[config.mk]
export PLATFORM = asap7
export DESIGN_NAME = qdec_ctx_ctrl
export DESIGN_NICKNAME = d
export VERILOG_FILES = /design/src/rtl/qdec_ctx_ctrl.sv
export SDC_FILE = /design/constraint.sdc
export NUM_CORES = 1
export LEC_CHECK = 0
export ABC_AREA = 1
export BUFFER_PORTS_ARGS = -buffer_cell BUFx2_ASAP7_75t_R
export CELL_PAD_IN_SITES_DETAIL_PLACEMENT = 2
export CELL_PAD_IN_SITES_GLOBAL_PLACEMENT = 2
export CORE_MARGIN = 1.5
export CORE_UTILIZATION = 39
export CORNER = TC
export DETAILED_ROUTE_END_ITERATION = 16
export HOLD_SLACK_MARGIN = 15.0
export PLACE_DENSITY_LB_ADDON = 0.05
export SLEW_MARGIN = 10
export SYNTH_ARGS = -nofsm -noshare
export SYNTH_HDL_FRONTEND = slang
export SYNTH_SLANG_ARGS = --single-unit
[constraint.sdc]
# times in ps, capacitances in fF
create_clock -name clk -period 1610 [get_ports clk]
set_input_delay 322 -clock clk [delete_from_list [all_inputs] [get_ports clk]]
set_output_delay 322 -clock clk [all_outputs]
set_load 5 [all_outputs]
[src/rtl/qdec_ctx_ctrl.sv]
// CABAC context memory controller: HEVC context init at slice start,
// otherwise arbitrates bin-decoder reads/writes onto the memory port.
// Ports: clk, rst (async, active high), start/slice_qp/init_type (init
// request), busy/done (status), rom_addr/rom_rdata (init-value ROM),
// cli_* (bin decoder access), ctx_* (context memory, 1-cycle read).
module qdec_ctx_ctrl #(
  parameter int NUM_CTX = 256,
  parameter int ADDR_W  = 10
) (
  input  logic              clk,
  input  logic              rst,
  input  logic              start,
  input  logic [6:0]        slice_qp,
  input  logic [1:0]        init_type,
  output logic              busy,
  output logic              done,
  output logic [9:0]        rom_addr,
  input  logic [7:0]        rom_rdata,
  input  logic              cli_req,
  input  logic              cli_we,
  input  logic [ADDR_W-1:0] cli_addr,
  input  logic [7:0]        cli_wdata,
  output logic              cli_gnt,
  output logic              cli_rvalid,
  output logic [7:0]        cli_rdata,
  output logic [ADDR_W-1:0] ctx_addr,
  output logic [7:0]        ctx_wdata,
  output logic              ctx_we,
  output logic              ctx_re,
  input  logic [7:0]        ctx_rdata
);

  typedef enum logic [1:0] {
    IDLE,
    INIT,
    DRAIN
  } state_t;

  localparam logic [7:0] LAST = 8'(NUM_CTX - 1);

  state_t            state;
  logic [5:0]        qc;
  logic              v1;
  logic [7:0]        idx1;
  logic              iw_we;
  logic [ADDR_W-1:0] iw_addr;
  logic [7:0]        iw_data;

  logic [5:0]        qc_in;
  logic signed [15:0] m;
  logic signed [15:0] n;
  logic signed [15:0] prod;
  logic signed [15:0] sum;
  logic [6:0]        pre;
  logic [5:0]        pst;
  logic [7:0]        calc;

  logic              cli_wr;
  logic              cli_rd;

  always_comb begin
    qc_in = slice_qp[5:0];
    if (slice_qp[6])
      qc_in = 6'd0;
    else if (slice_qp[5:0] > 6'd51)
      qc_in = 6'd51;
  end

  // Context init arithmetic on the ROM byte that arrives this cycle.
  always_comb begin
    m    = $signed({12'd0, rom_rdata[7:4]}) * 16'sd5 - 16'sd45;
    n    = $signed({9'd0, rom_rdata[3:0], 3'd0}) - 16'sd16;
    prod = m * $signed({10'd0, qc});
    sum  = (prod >>> 4) + n;
    pre  = sum[6:0];
    if (sum < 16'sd1)
      pre = 7'd1;
    else if (sum > 16'sd126)
      pre = 7'd126;
    // pre is 1..126, so bit 6 is valMps and the low bits give pState
    pst  = pre[6] ? pre[5:0] : 6'd63 - pre[5:0];
    calc = {1'b0, pst, pre[6]};
  end

  always_ff @(posedge clk or posedge rst) begin
    if (rst) begin
      state      <= IDLE;
      busy       <= 1'b0;
      done       <= 1'b0;
      rom_addr   <= '0;
      qc         <= '0;
      v1         <= 1'b0;
      idx1       <= '0;
      iw_we      <= 1'b0;
      iw_addr    <= '0;
      iw_data    <= '0;
      cli_rvalid <= 1'b0;
    end else begin
      done       <= 1'b0;
      v1         <= 1'b0;
      iw_we      <= v1;
      cli_rvalid <= cli_rd;
      if (v1) begin
        iw_addr <= ADDR_W'(idx1);
        iw_data <= calc;
      end
      unique case (state)
        IDLE: begin
          if (start) begin
            state    <= INIT;
            busy     <= 1'b1;
            qc       <= qc_in;
            rom_addr <= {init_type, 8'd0};
          end
        end
        INIT: begin
          v1   <= 1'b1;
          idx1 <= rom_addr[7:0];
          if (rom_addr[7:0] == LAST)
            state <= DRAIN;
          else
            rom_addr[7:0] <= rom_addr[7:0] + 8'd1;
        end
        DRAIN: begin
          // last write is the one with nothing left behind it
          if (iw_we && !v1) begin
            state <= IDLE;
            busy  <= 1'b0;
            done  <= 1'b1;
          end
        end
        default: state <= IDLE;
      endcase
    end
  end

  assign cli_gnt   = cli_req & ~busy & ~rst;
  assign cli_wr    = cli_gnt & cli_we;
  assign cli_rd    = cli_gnt & ~cli_we;
  assign cli_rdata = ctx_rdata;

  assign ctx_we    = iw_we | cli_wr;
  assign ctx_re    = cli_rd;
  assign ctx_addr  = cli_gnt ? cli_addr : iw_addr;
  assign ctx_wdata = cli_wr ? cli_wdata : iw_data;

endmodule
Word level (Yosys, flattened, before mapping)
Cells that the tools add are included.

storage, ports and cells
  flip-flop bits (word level) = 46
  input bits = 48
  output and inout bits = 42
  logic and storage cells = 66

operators by class
  add/sub/neg operators = 5
  multipliers = 2
  $lt $le $gt $ge = 3
  equal/unequal tests = 7
  multiplexer cells = 20
  bitwise logic cells = 8
  reduce and logical (&&, ||, !) cells = 9

operator list
  operator                                                                          number
  8-bit two-way mux                                                                 3
  6-bit two-way mux                                                                 3
  8-bit case mux with 2 select lines                                                1
  8-bit by 7-bit multiplier with 15-bit output                                      1
  7-bit two-way mux                                                                 2
  11-bit by 8-bit adder with 12-bit output                                          1
  12-bit by 8-bit greater-than comparator with 1-bit output, second input constant  1
  12-bit by 2-bit less-than comparator with 1-bit output, second input constant     1
  10-bit two-way mux                                                                1
  3-bit AND reduction                                                               3
  8-bit by 1-bit adder with 8-bit output, second input constant                     1
  8-bit equality test, second input constant                                        1
  2-bit != test, second input constant                                              4
  7-bit by 5-bit subtractor with 8-bit output, second input constant                1
  7-bit by 6-bit subtractor with 8-bit output, second input constant                1
  4-bit by 3-bit multiplier with 7-bit output, second input constant                1
  6-bit greater-than comparator, second input constant                              1
  2-bit two-way mux                                                                 3
  2-bit case mux with 3 select lines                                                1
  6-bit subtractor, first input constant                                            1
  1-bit two-way mux                                                                 5
  1-bit AND                                                                         4
  2-bit nonzero test                                                                2
  1-bit inverter                                                                    3
  other kinds (8)                                                                   8

Logic depth before layout (Yosys ltp)
Gate-level depths: netlist of the first run.

  depth after elaboration = 9
  depth in mapped cells = 29
  mapped depth without buffers = 29

Least setup slack after synthesis of the first run
OpenSTA, ideal clock, no wires.

  path type = input to register
  from = in rom_rdata[5]
  to = reg iw_data[2]
  setup time = 24.7 ps
  arrival time = 1,107.1 ps
  required time = 1,585.3 ps
  setup slack = 478.2 ps
  cell stages on the path = 26
  path buffers = 1
  path through = BUFx6f -> XOR2x2 -> NAND2x1 -> NAND2x1 -> NAND2x1 -> NAND2x1 -> XOR2x2 -> XOR2x2 -> FAx1 -> INVx1 -> FAx1 -> INVx1 -> FAx1 -> FAx1 -> XOR2x2 -> NAND2x1 -> FAx1 -> INVx1 -> FAx1 -> INVx1 -> AND4x1 -> AND2x2 -> NAND3x1 -> AOI21x1 -> NOR3x2 -> AOI21x1

on the way
  longest elaborated chain between the ends = 9
  elaborated cells on any way between the ends = 10
  those cells by class = 3 x add/sub; 2 x mul; 2 x order compare; 3 x mux

ends and longest elaborated chain
  item                                                       RTL line  source
  from (decl)                                                18        input logic [7:0] rom_rdata,
  4-bit by 3-bit multiplier with 7-bit output (*)            71        m = $signed({12'd0, rom_rdata[7:4]}) * 16'sd5 - 16'sd45;
  7-bit by 6-bit subtractor with 8-bit output (*)            71
  8-bit by 7-bit multiplier with 15-bit output (*)           73        prod = m * $signed({10'd0, qc});
  11-bit by 8-bit adder with 12-bit output (*)               74        sum = (prod >>> 4) + n;
  12-bit by 8-bit greater-than comparator with 1-bit output  78        else if (sum > 16'sd126)
  7-bit two-way mux                                          78
  7-bit two-way mux (*)                                      76        if (sum < 16'sd1)
  6-bit subtractor                                           81        pst = pre[6] ? pre[5:0] : 6'd63 - pre[5:0];
  6-bit two-way mux (*)                                      81
  to (signal assigned)                                       105       iw_data <= calc;
  to (decl)                                                  47        logic [7:0] iw_data;

Mark *: on every way between the ends. The rest lies on a longest branch, timed or not.
A chain may end at the register's enable or synchronous reset.

Worst setup path after layout of the first run
  from = in rom_rdata[4]
  to = reg iw_data[4]

The elaborated chain is that of the path after synthesis.

==> results of run 1 <==
-- logic make-up after synthesis --
| logic type | share of synthesized area (%) |
|---|---|
| flops | 26.8 |
| fa+ha+maj | 7.61 |
| other cells | 0.0671 |
| buf+inv | 9.67 |
| compound gates | 20.9 |
| xor+xnor | 8.12 |
| simple gates | 26.8 |
-- state kept, by name, indices dropped and copies added, names as in the netlist --
| register | flops |
|---|---|
| rom_addr | 10 |
| idx1 | 8 |
| iw_addr | 8 |
| iw_data | 7 |
| qc | 6 |
| state | 2 |
| busy | 1 |
| cli_rvalid | 1 |
| done | 1 |
| iw_we | 1 |
| v1 | 1 |
-- metal layers --
layer  up-vias  share of wire, %  GRT usage, %
M1        1792                 -             -
M2        2509                40          15.5
M3         136                50          14.8
M4          57               6.4          2.00
M5           0               3.5          1.07
M6           0                 0             0
M7           -                 0             0
-- worst min-delay path by stage --
stage          slack, ps          to     from
5_1_grt               59  iw_addr[1]  idx1[1]
3_3_place_gp          59  iw_addr[1]  idx1[1]
2_1_floorplan         57  iw_addr[0]  idx1[0]
4_1_cts               56  iw_addr[1]  idx1[1]
3_5_place_dp          58  iw_addr[1]  idx1[1]
6_report              57  iw_addr[1]  idx1[1]
-- final cells by class --
class	count	area (um2)
multi-input cells	366	41.4
fillers	1126	89.6
well taps	94	2.74
flip-flops and latches	46	17.4
tie cells	46	2.01
clock buffers	6	0.685
repair buffers	74	5.41
clock inverters	1	0.0729
inverters	101	4.48
-- report_power, final --
| part | switching [mW] | leakage, nW | internal [mW] |
|---|---|---|---|
| Clock | 0.0107 | 0.912 | 0.00799 |
| Combinational | 0.00867 | 56.5 | 0.00557 |
| Sequential | 0.000500 | 8.76 | 0.0274 |
| Total | 0.0198 | 66.2 | 0.0409 |
-- Yosys cell counts (all sizes together) --
cell type | number | area share (%)
NAND2 | 42 | 5.6
XOR2 | 24 | 5.9
XNOR2 | 9 | 2.2
MAJ | 2 | 0.40
TIEHI | 1 | 0.067
AND3 | 15 | 2.0
OR3 | 2 | 0.27
AND5 | 1 | 0.18
AND4 | 4 | 0.63
OA21 | 19 | 3.0
FA | 23 | 7.2
AO32 | 4 | 0.72
AOI21 | 34 | 6.1
AO22 | 5 | 1.0
INV | 101 | 6.8
NAND3 | 10 | 2.5
BUF | 22 | 2.8
NOR2 | 61 | 8.4
AO21 | 30 | 4.0
OR5 | 1 | 0.18
OAI21 | 30 | 5.4
OA211 | 3 | 0.54
AND2 | 35 | 4.7
OR2 | 4 | 0.54
DFFASRHQN | 46 | 27
NOR3 | 6 | 1.7
AOI22 | 1 | 0.22
OR4 | 1 | 0.16
-- per-stage QoR --
stage / util, % / hold slack (ps) / instances / setup WS [ps]
final: 45.3 / 56.5 / 734 / 442
after detailed placement: 44.8 / 58.4 / 727 / 370
after global routing: 45.3 / 59.4 / 734 / 390
after CTS: 45.3 / 56.3 / 734 / 437
after global placement: 44.8 / 58.6 / 727 / 394
after floorplan: - / 57.1 / 581 / 478
==> summary.txt, run 1 <==
Outcome
  – Status: complete, no violations

Detailed routing
  – DRC: 0
  – WL M3: 691 um
  – Detailed Route WL: 1390 um
  – Via count: 4494
  – WL M4: 89 um
  – Initial DRT Pass Iterations: 2
  – Wl on M2: 555 um
  – Drt via density: 6.12
  – Post-route ant nets: 0
  – Drt initial violations: 68
  – WL per Instance: 1.89 um

Logic synthesis
  – Post-Syn Instances: 536
  – Syn_area_per_cell: 0.122 um2
  – Distinct cells, synth: 33
  – Register area share after synthesis: 26.8%
  – Seq cells post-synth: 46
  – Warnings, synthesis: 1
  – Synth Cell Area: 65.1 um2

Final layout
  – Most frequent cells in the layout: INVx1 (97), BUFx2 (73), NOR2x1 (59), DFFASRHQNx1 (46), TIEHIx1 (46)
  – Antenna Cells: 0
  – Area grow syn2layout: 13.9%
  – Commonest non-fill, non-tap cell in the layout: INVx1
  – Layout Cell Area excl Fill: 74.2 um2
  – Share of cells above drive strength 1: 28.7%
  – Nets: 711

Critical path
  – Reg2reg path depth: 23
  – Critical Path Sink: iw_data[4]
  – Critical path's largest stage delay: 74 ps
  – Buf/Inv on CP: 7
  – Startpoint type of the worst setup path: input pin
  – Worst Setup Path Type: input pin to flip-flop
  – Reg2reg setup slack: 729 ps
  – Most common cell type on the critical path: FAx1
  – RR Startpoint: qc[3]
  – Critical Path Slowest Stage Cell: FAx1
  – Origin of the worst setup path: rom_rdata[4]
  – Crit-path leading delay family: adder cells
  – Setup crit end kind: flip-flop
  – CP arrival: 1207 ps
  – CP required: 1649 ps
  – Worst reg2reg endpoint: iw_data[4]
  – Worst Path Max Fanout: 13
  – Critical Path Stages: 28

CTS
  – Clk slew on worst S/H paths: 25 ps
  – CTS tree: built
  – Setup bufs post-CTS: 0
  – Clock H-tree levels: 2
  – TritonCTS Buffers: 5
  – # clock sinks: 46
  – Clock Tree Buf Depth: 2
  – CTS Hold Buffers Added: 0
  – Clock root buffer master: BUFx4
  – Worst-Skew Late Latency: 58 ps
  – Post_cts resized: 0

Hold path
  – Worst hold path type: flip-flop to flip-flop
  – Worst hold stages: 1

Global routing
  – Gr ovfl total: 0
  – All-layer global routing usage: 6.92%
  – Vias in the first global route: 4662
  – First-pass GRT wire length: 2290 um
  – Pin count of the biggest net entering global routing: 48

STA
  – Maximum clock frequency: 856 MHz
  – Setup TNS after final layout: 0 ps
  – Worst Skew: 3.42 ps
  – Setup violators final: 0
  – Worst slew pin tran: 178 ps
  – Min cycle time layout: 1168 ps
  – Period utilization: 72.6%
  – Final max-slew violation count: 0
  – Slew HR: 44.2%
  – Hold Vio Cnt, Final: 0
  – Unrepaired setup endpoints after global routing: no

Power and ir drop
  – Tot Pwr: 0.0609 mW
  – Leakage: 66.2 nW
  – Power Dens Cells: 820 nW/um2
  – Worst VDD drop: 0.408 mV

Floorplanning
  – Starting Density: 39.8%
  – Chip Height: 15.9 um
  – # IOs: 90
  – Die Width: 15.9 um
  – Die footprint: 254 um2
  – Core box area: 164 um2
  – # rows: 47

Placed design
  – Port Buffers: 73
  – DP Area: 73.4 um2
  – Dpl hpwl: 1200 um
  – RePlAce Congestion: 0.516

Job
  – # Max-Cap Violations: 0
Note: power is estimated with default switching activity, not from simulation.
==> run 2, diff against run 1 <==
Settings changed: CORE_UTILIZATION 39 to 36.
Clock period 1610 ps to 1110 ps, I/O delays scaled along.
==> summary.txt, run 2 (synthesis results as in run 1) <==
Outcome
  – Status: complete, no violations (unchanged)

Final layout
  – Top reg by flops: rom_addr (unchanged)
  – Nets: 715 (was 711)
  – Non-filler instance count after layout: 743 (was 734)
  – Layout Cell Area excl Fill: 74.9 um2 (was 74.2 um2)
  – Share of cells above drive strength 1: 29.3% (was 28.7%)
  – Layout Utilization: 42.3% (was 45.3%)
  – Multi-input combinational cell area: 41.4 um2 (unchanged)
  – Commonest non-fill, non-tap cell in the layout: INVx1 (unchanged)
  – Antenna Cells: 0 (unchanged)
  – Reg area: 17.4 um2 (unchanged)
  – Fillers: 1199 (was 1126)
  – Area grow syn2layout: 14.9% (was 13.9%)
  – Largest register FFs: 10 (unchanged)
  – Most frequent cells in the layout: INVx1 (97), BUFx2 (74), NOR2x1 (59), DFFASRHQNx1 (46), TIEHIx1 (46) (was INVx1 (97), BUFx2 (73), NOR2x1 (59), DFFASRHQNx1 (46), TIEHIx1 (46))
  – Top Registers: rom_addr x10, idx1 x8, iw_addr x8 (unchanged)

STA
  – Setup TNS after final layout: 0 ps (unchanged)
  – Maximum clock frequency: 973 MHz
  – Setup violators final: 0 (unchanged)
  – Period utilization: 92.6%
  – Hold Vio Cnt, Final: 0 (unchanged)
  – Min cycle time layout: 1028 ps
  – Slew HR: 44.1% (was 44.2%)
  – Worst slew pin tran: 179 ps (was 178 ps)
  – Worst Skew: 3.87 ps (was 3.42 ps)
  – Final max-slew violation count: 0 (unchanged)
  – Hold WS: 57.2 ps (was 56.5 ps)
  – Unrepaired setup endpoints after global routing: no (unchanged)

CTS
  – # clock sinks: 46 (unchanged)
  – Clock root buffer master: BUFx4 (unchanged)
  – Setup bufs post-CTS: 0 (unchanged)
  – Worst-Skew Late Latency: 58 ps (about the same)
  – CTS Hold Buffers Added: 0 (unchanged)
  – CTS tree: built (unchanged)
  – Clock Tree Buf Depth: 2 (unchanged)
  – Post_cts resized: 0 (unchanged)
  – Clk slew on worst S/H paths: 26 ps (was 25 ps)
  – TritonCTS Buffers: 5 (unchanged)
  – Clock H-tree levels: 2 (unchanged)

Critical path
  – Worst Path Max Fanout: 8 (was 13)
  – CP arrival: 1066 ps (was 1207 ps)
  – Origin of the worst setup path: rom_rdata[4] (unchanged)
  – Most common cell type on the critical path: FAx1 (unchanged)
  – Worst reg2reg endpoint: iw_data[3] (was iw_data[4])
  – Worst Setup Path Type: input pin to flip-flop (unchanged)
  – Critical Path Slowest Stage Cell: FAx1 (unchanged)
  – Reg2reg path depth: 22 (was 23)
  – Critical path's largest stage delay: 69 ps (was 74 ps)
  – Startpoint type of the worst setup path: input pin (unchanged)
  – Reg2reg setup slack: 251 ps (was 729 ps)
  – CP required: 1149 ps (was 1649 ps)
  – RR Startpoint: qc[3] (unchanged)
  – Setup crit end kind: flip-flop (unchanged)

Floorplanning
  – Core box area: 177 um2 (was 164 um2)
  – # IOs: 90 (unchanged)
  – Die Width: 16.5 um (was 15.9 um)
  – # rows: 49 (was 47)
  – Chip Height: 16.5 um (was 15.9 um)
  – Die footprint: 271 um2 (was 254 um2)
  – Starting Density: 36.8% (was 39.8%)

Placed design
  – Placed Cells: 735 (was 727)
  – RePlAce Congestion: 0.541 (was 0.516)
  – Dpl hpwl: 1270 um (was 1200 um)
  – Port Buffers: 73 (unchanged)
  – DP Area: 73.9 um2 (was 73.4 um2)

Power and ir drop
  – Comb pwr share: 22.7% (was 23.5%)
  – Leakage: 66.9 nW (was 66.2 nW)
  – Power Dens Cells: 1240 nW/um2 (was 820 nW/um2)
  – Worst VDD drop: 0.517 mV (was 0.408 mV)
  – Net Switching: 0.0291 mW (was 0.0198 mW)
  – Sw Ratio: 31.2% (was 32.6%)
  – Pint: 0.0640 mW (was 0.0409 mW)
  – Reg power frac: 43.4% (was 45.8%)
  – Clk network pwr share: 33.8% (was 30.7%)

Detailed routing
  – WL M3: 718 um (was 691 um)
  – WL M4: 113 um (was 89 um)
  – DRC: 0 (unchanged)
  – Drt initial violations: 130 (was 68)
  – Post-route ant nets: 0 (unchanged)
  – Wl on M2: 577 um (was 555 um)
  – WL per Instance: 1.97 um (was 1.89 um)
  – Drt via density: 6.14 (was 6.12)
  – Via count: 4563 (was 4494)
  – Initial DRT Pass Iterations: 3 (was 2)
  – Detailed Route WL: 1470 um (was 1390 um)

Global routing
  – First-pass GRT wire length: 2370 um (was 2290 um)
  – Gr ovfl total: 0 (unchanged)
  – Pin count of the biggest net entering global routing: 47 (was 48)
  – Vias in the first global route: 4740 (was 4662)
  – All-layer global routing usage: 6.69% (was 6.92%)

Job
  – # Max-Cap Violations: 0 (unchanged)

Hold path
  – Worst-case hold path end point: iw_addr[0] (was iw_addr[1])
  – Worst hold stages: 1 (unchanged)
  – Worst hold path type: flip-flop to flip-flop (unchanged)
  – Hold_sp: idx1[0] (was idx1[1])
-- run 2: changes by cell type in the layout (fill, tap and decap cells not counted) --
| cell | delta |
|---|---|
| BUFx2 | +1 |
| INVx3 | -1 |
| BUFx3 | +4 |
| BUFx10 | +1 |
-- run 2: worst max-delay path by stage --
stage,to,slack [ps]
after floorplan,iw_data[2],78
after global placement,iw_data[6],24
after detailed placement,iw_data[6],12
after CTS,iw_data[6],79
after global routing,iw_data[2],38
final,iw_data[3],82
-- run 2: critical path: cells and delay by family --
family | cells | cell delay (ps)
AO/OA/AOI/OAI | 2 | 41
AND/OR/NAND/NOR | 11 | 250
XOR/XNOR | 1 | 50
buffers and inverters | 7 | 162
adder cells (fa/ha/maj) | 7 | 336
-- run 2: metrics by stage --
| step | total power [mW] | setup slack, ps |
|---|---|---|
| 4_1_cts | 0.0940 | 78.5 |
| 5_1_grt | 0.0963 | 38.4 |
| 2_1_floorplan | 0.0588 | 78.2 |
| 3_5_place_dp | 0.0630 | 12.3 |
| 3_3_place_gp | 0.0627 | 23.6 |
| 6_report | 0.0931 | 82.2 |
-- run 2: layout make-up --
| class | instances | share of cell area (%) |
|---|---|---|
| Sequential cell | 46 | 23.3 |
| Clock buffer | 8 | 1.29 |
| Inverter | 101 | 5.98 |
| Tie cell | 46 | 2.69 |
| Timing Repair Buffer | 78 | 7.69 |
| Multi-Input combinational cell | 366 | 55.2 |
| Tap cell | 98 | 3.82 |
-- run 2: power by group through the flow --
stage,Combinational (mW),Sequential (mW),Clock [mW]
CTS,0.0214,0.0404,0.0321
global placement,0.0210,0.0417,0
detailed placement,0.0213,0.0417,0
finish,0.0212,0.0404,0.0315
floorplan,0.0172,0.0416,0
global route,0.0224,0.0405,0.0334
-- run 2: metal layers --
layer / share of wire, % / GRT usage (%)
M2: 39 / 14.9
M3: 49 / 14.1
M4: 7.7 / 2.18
M5: 3.9 / 1.30
M6: 0 / 0
M7: 0 / 0
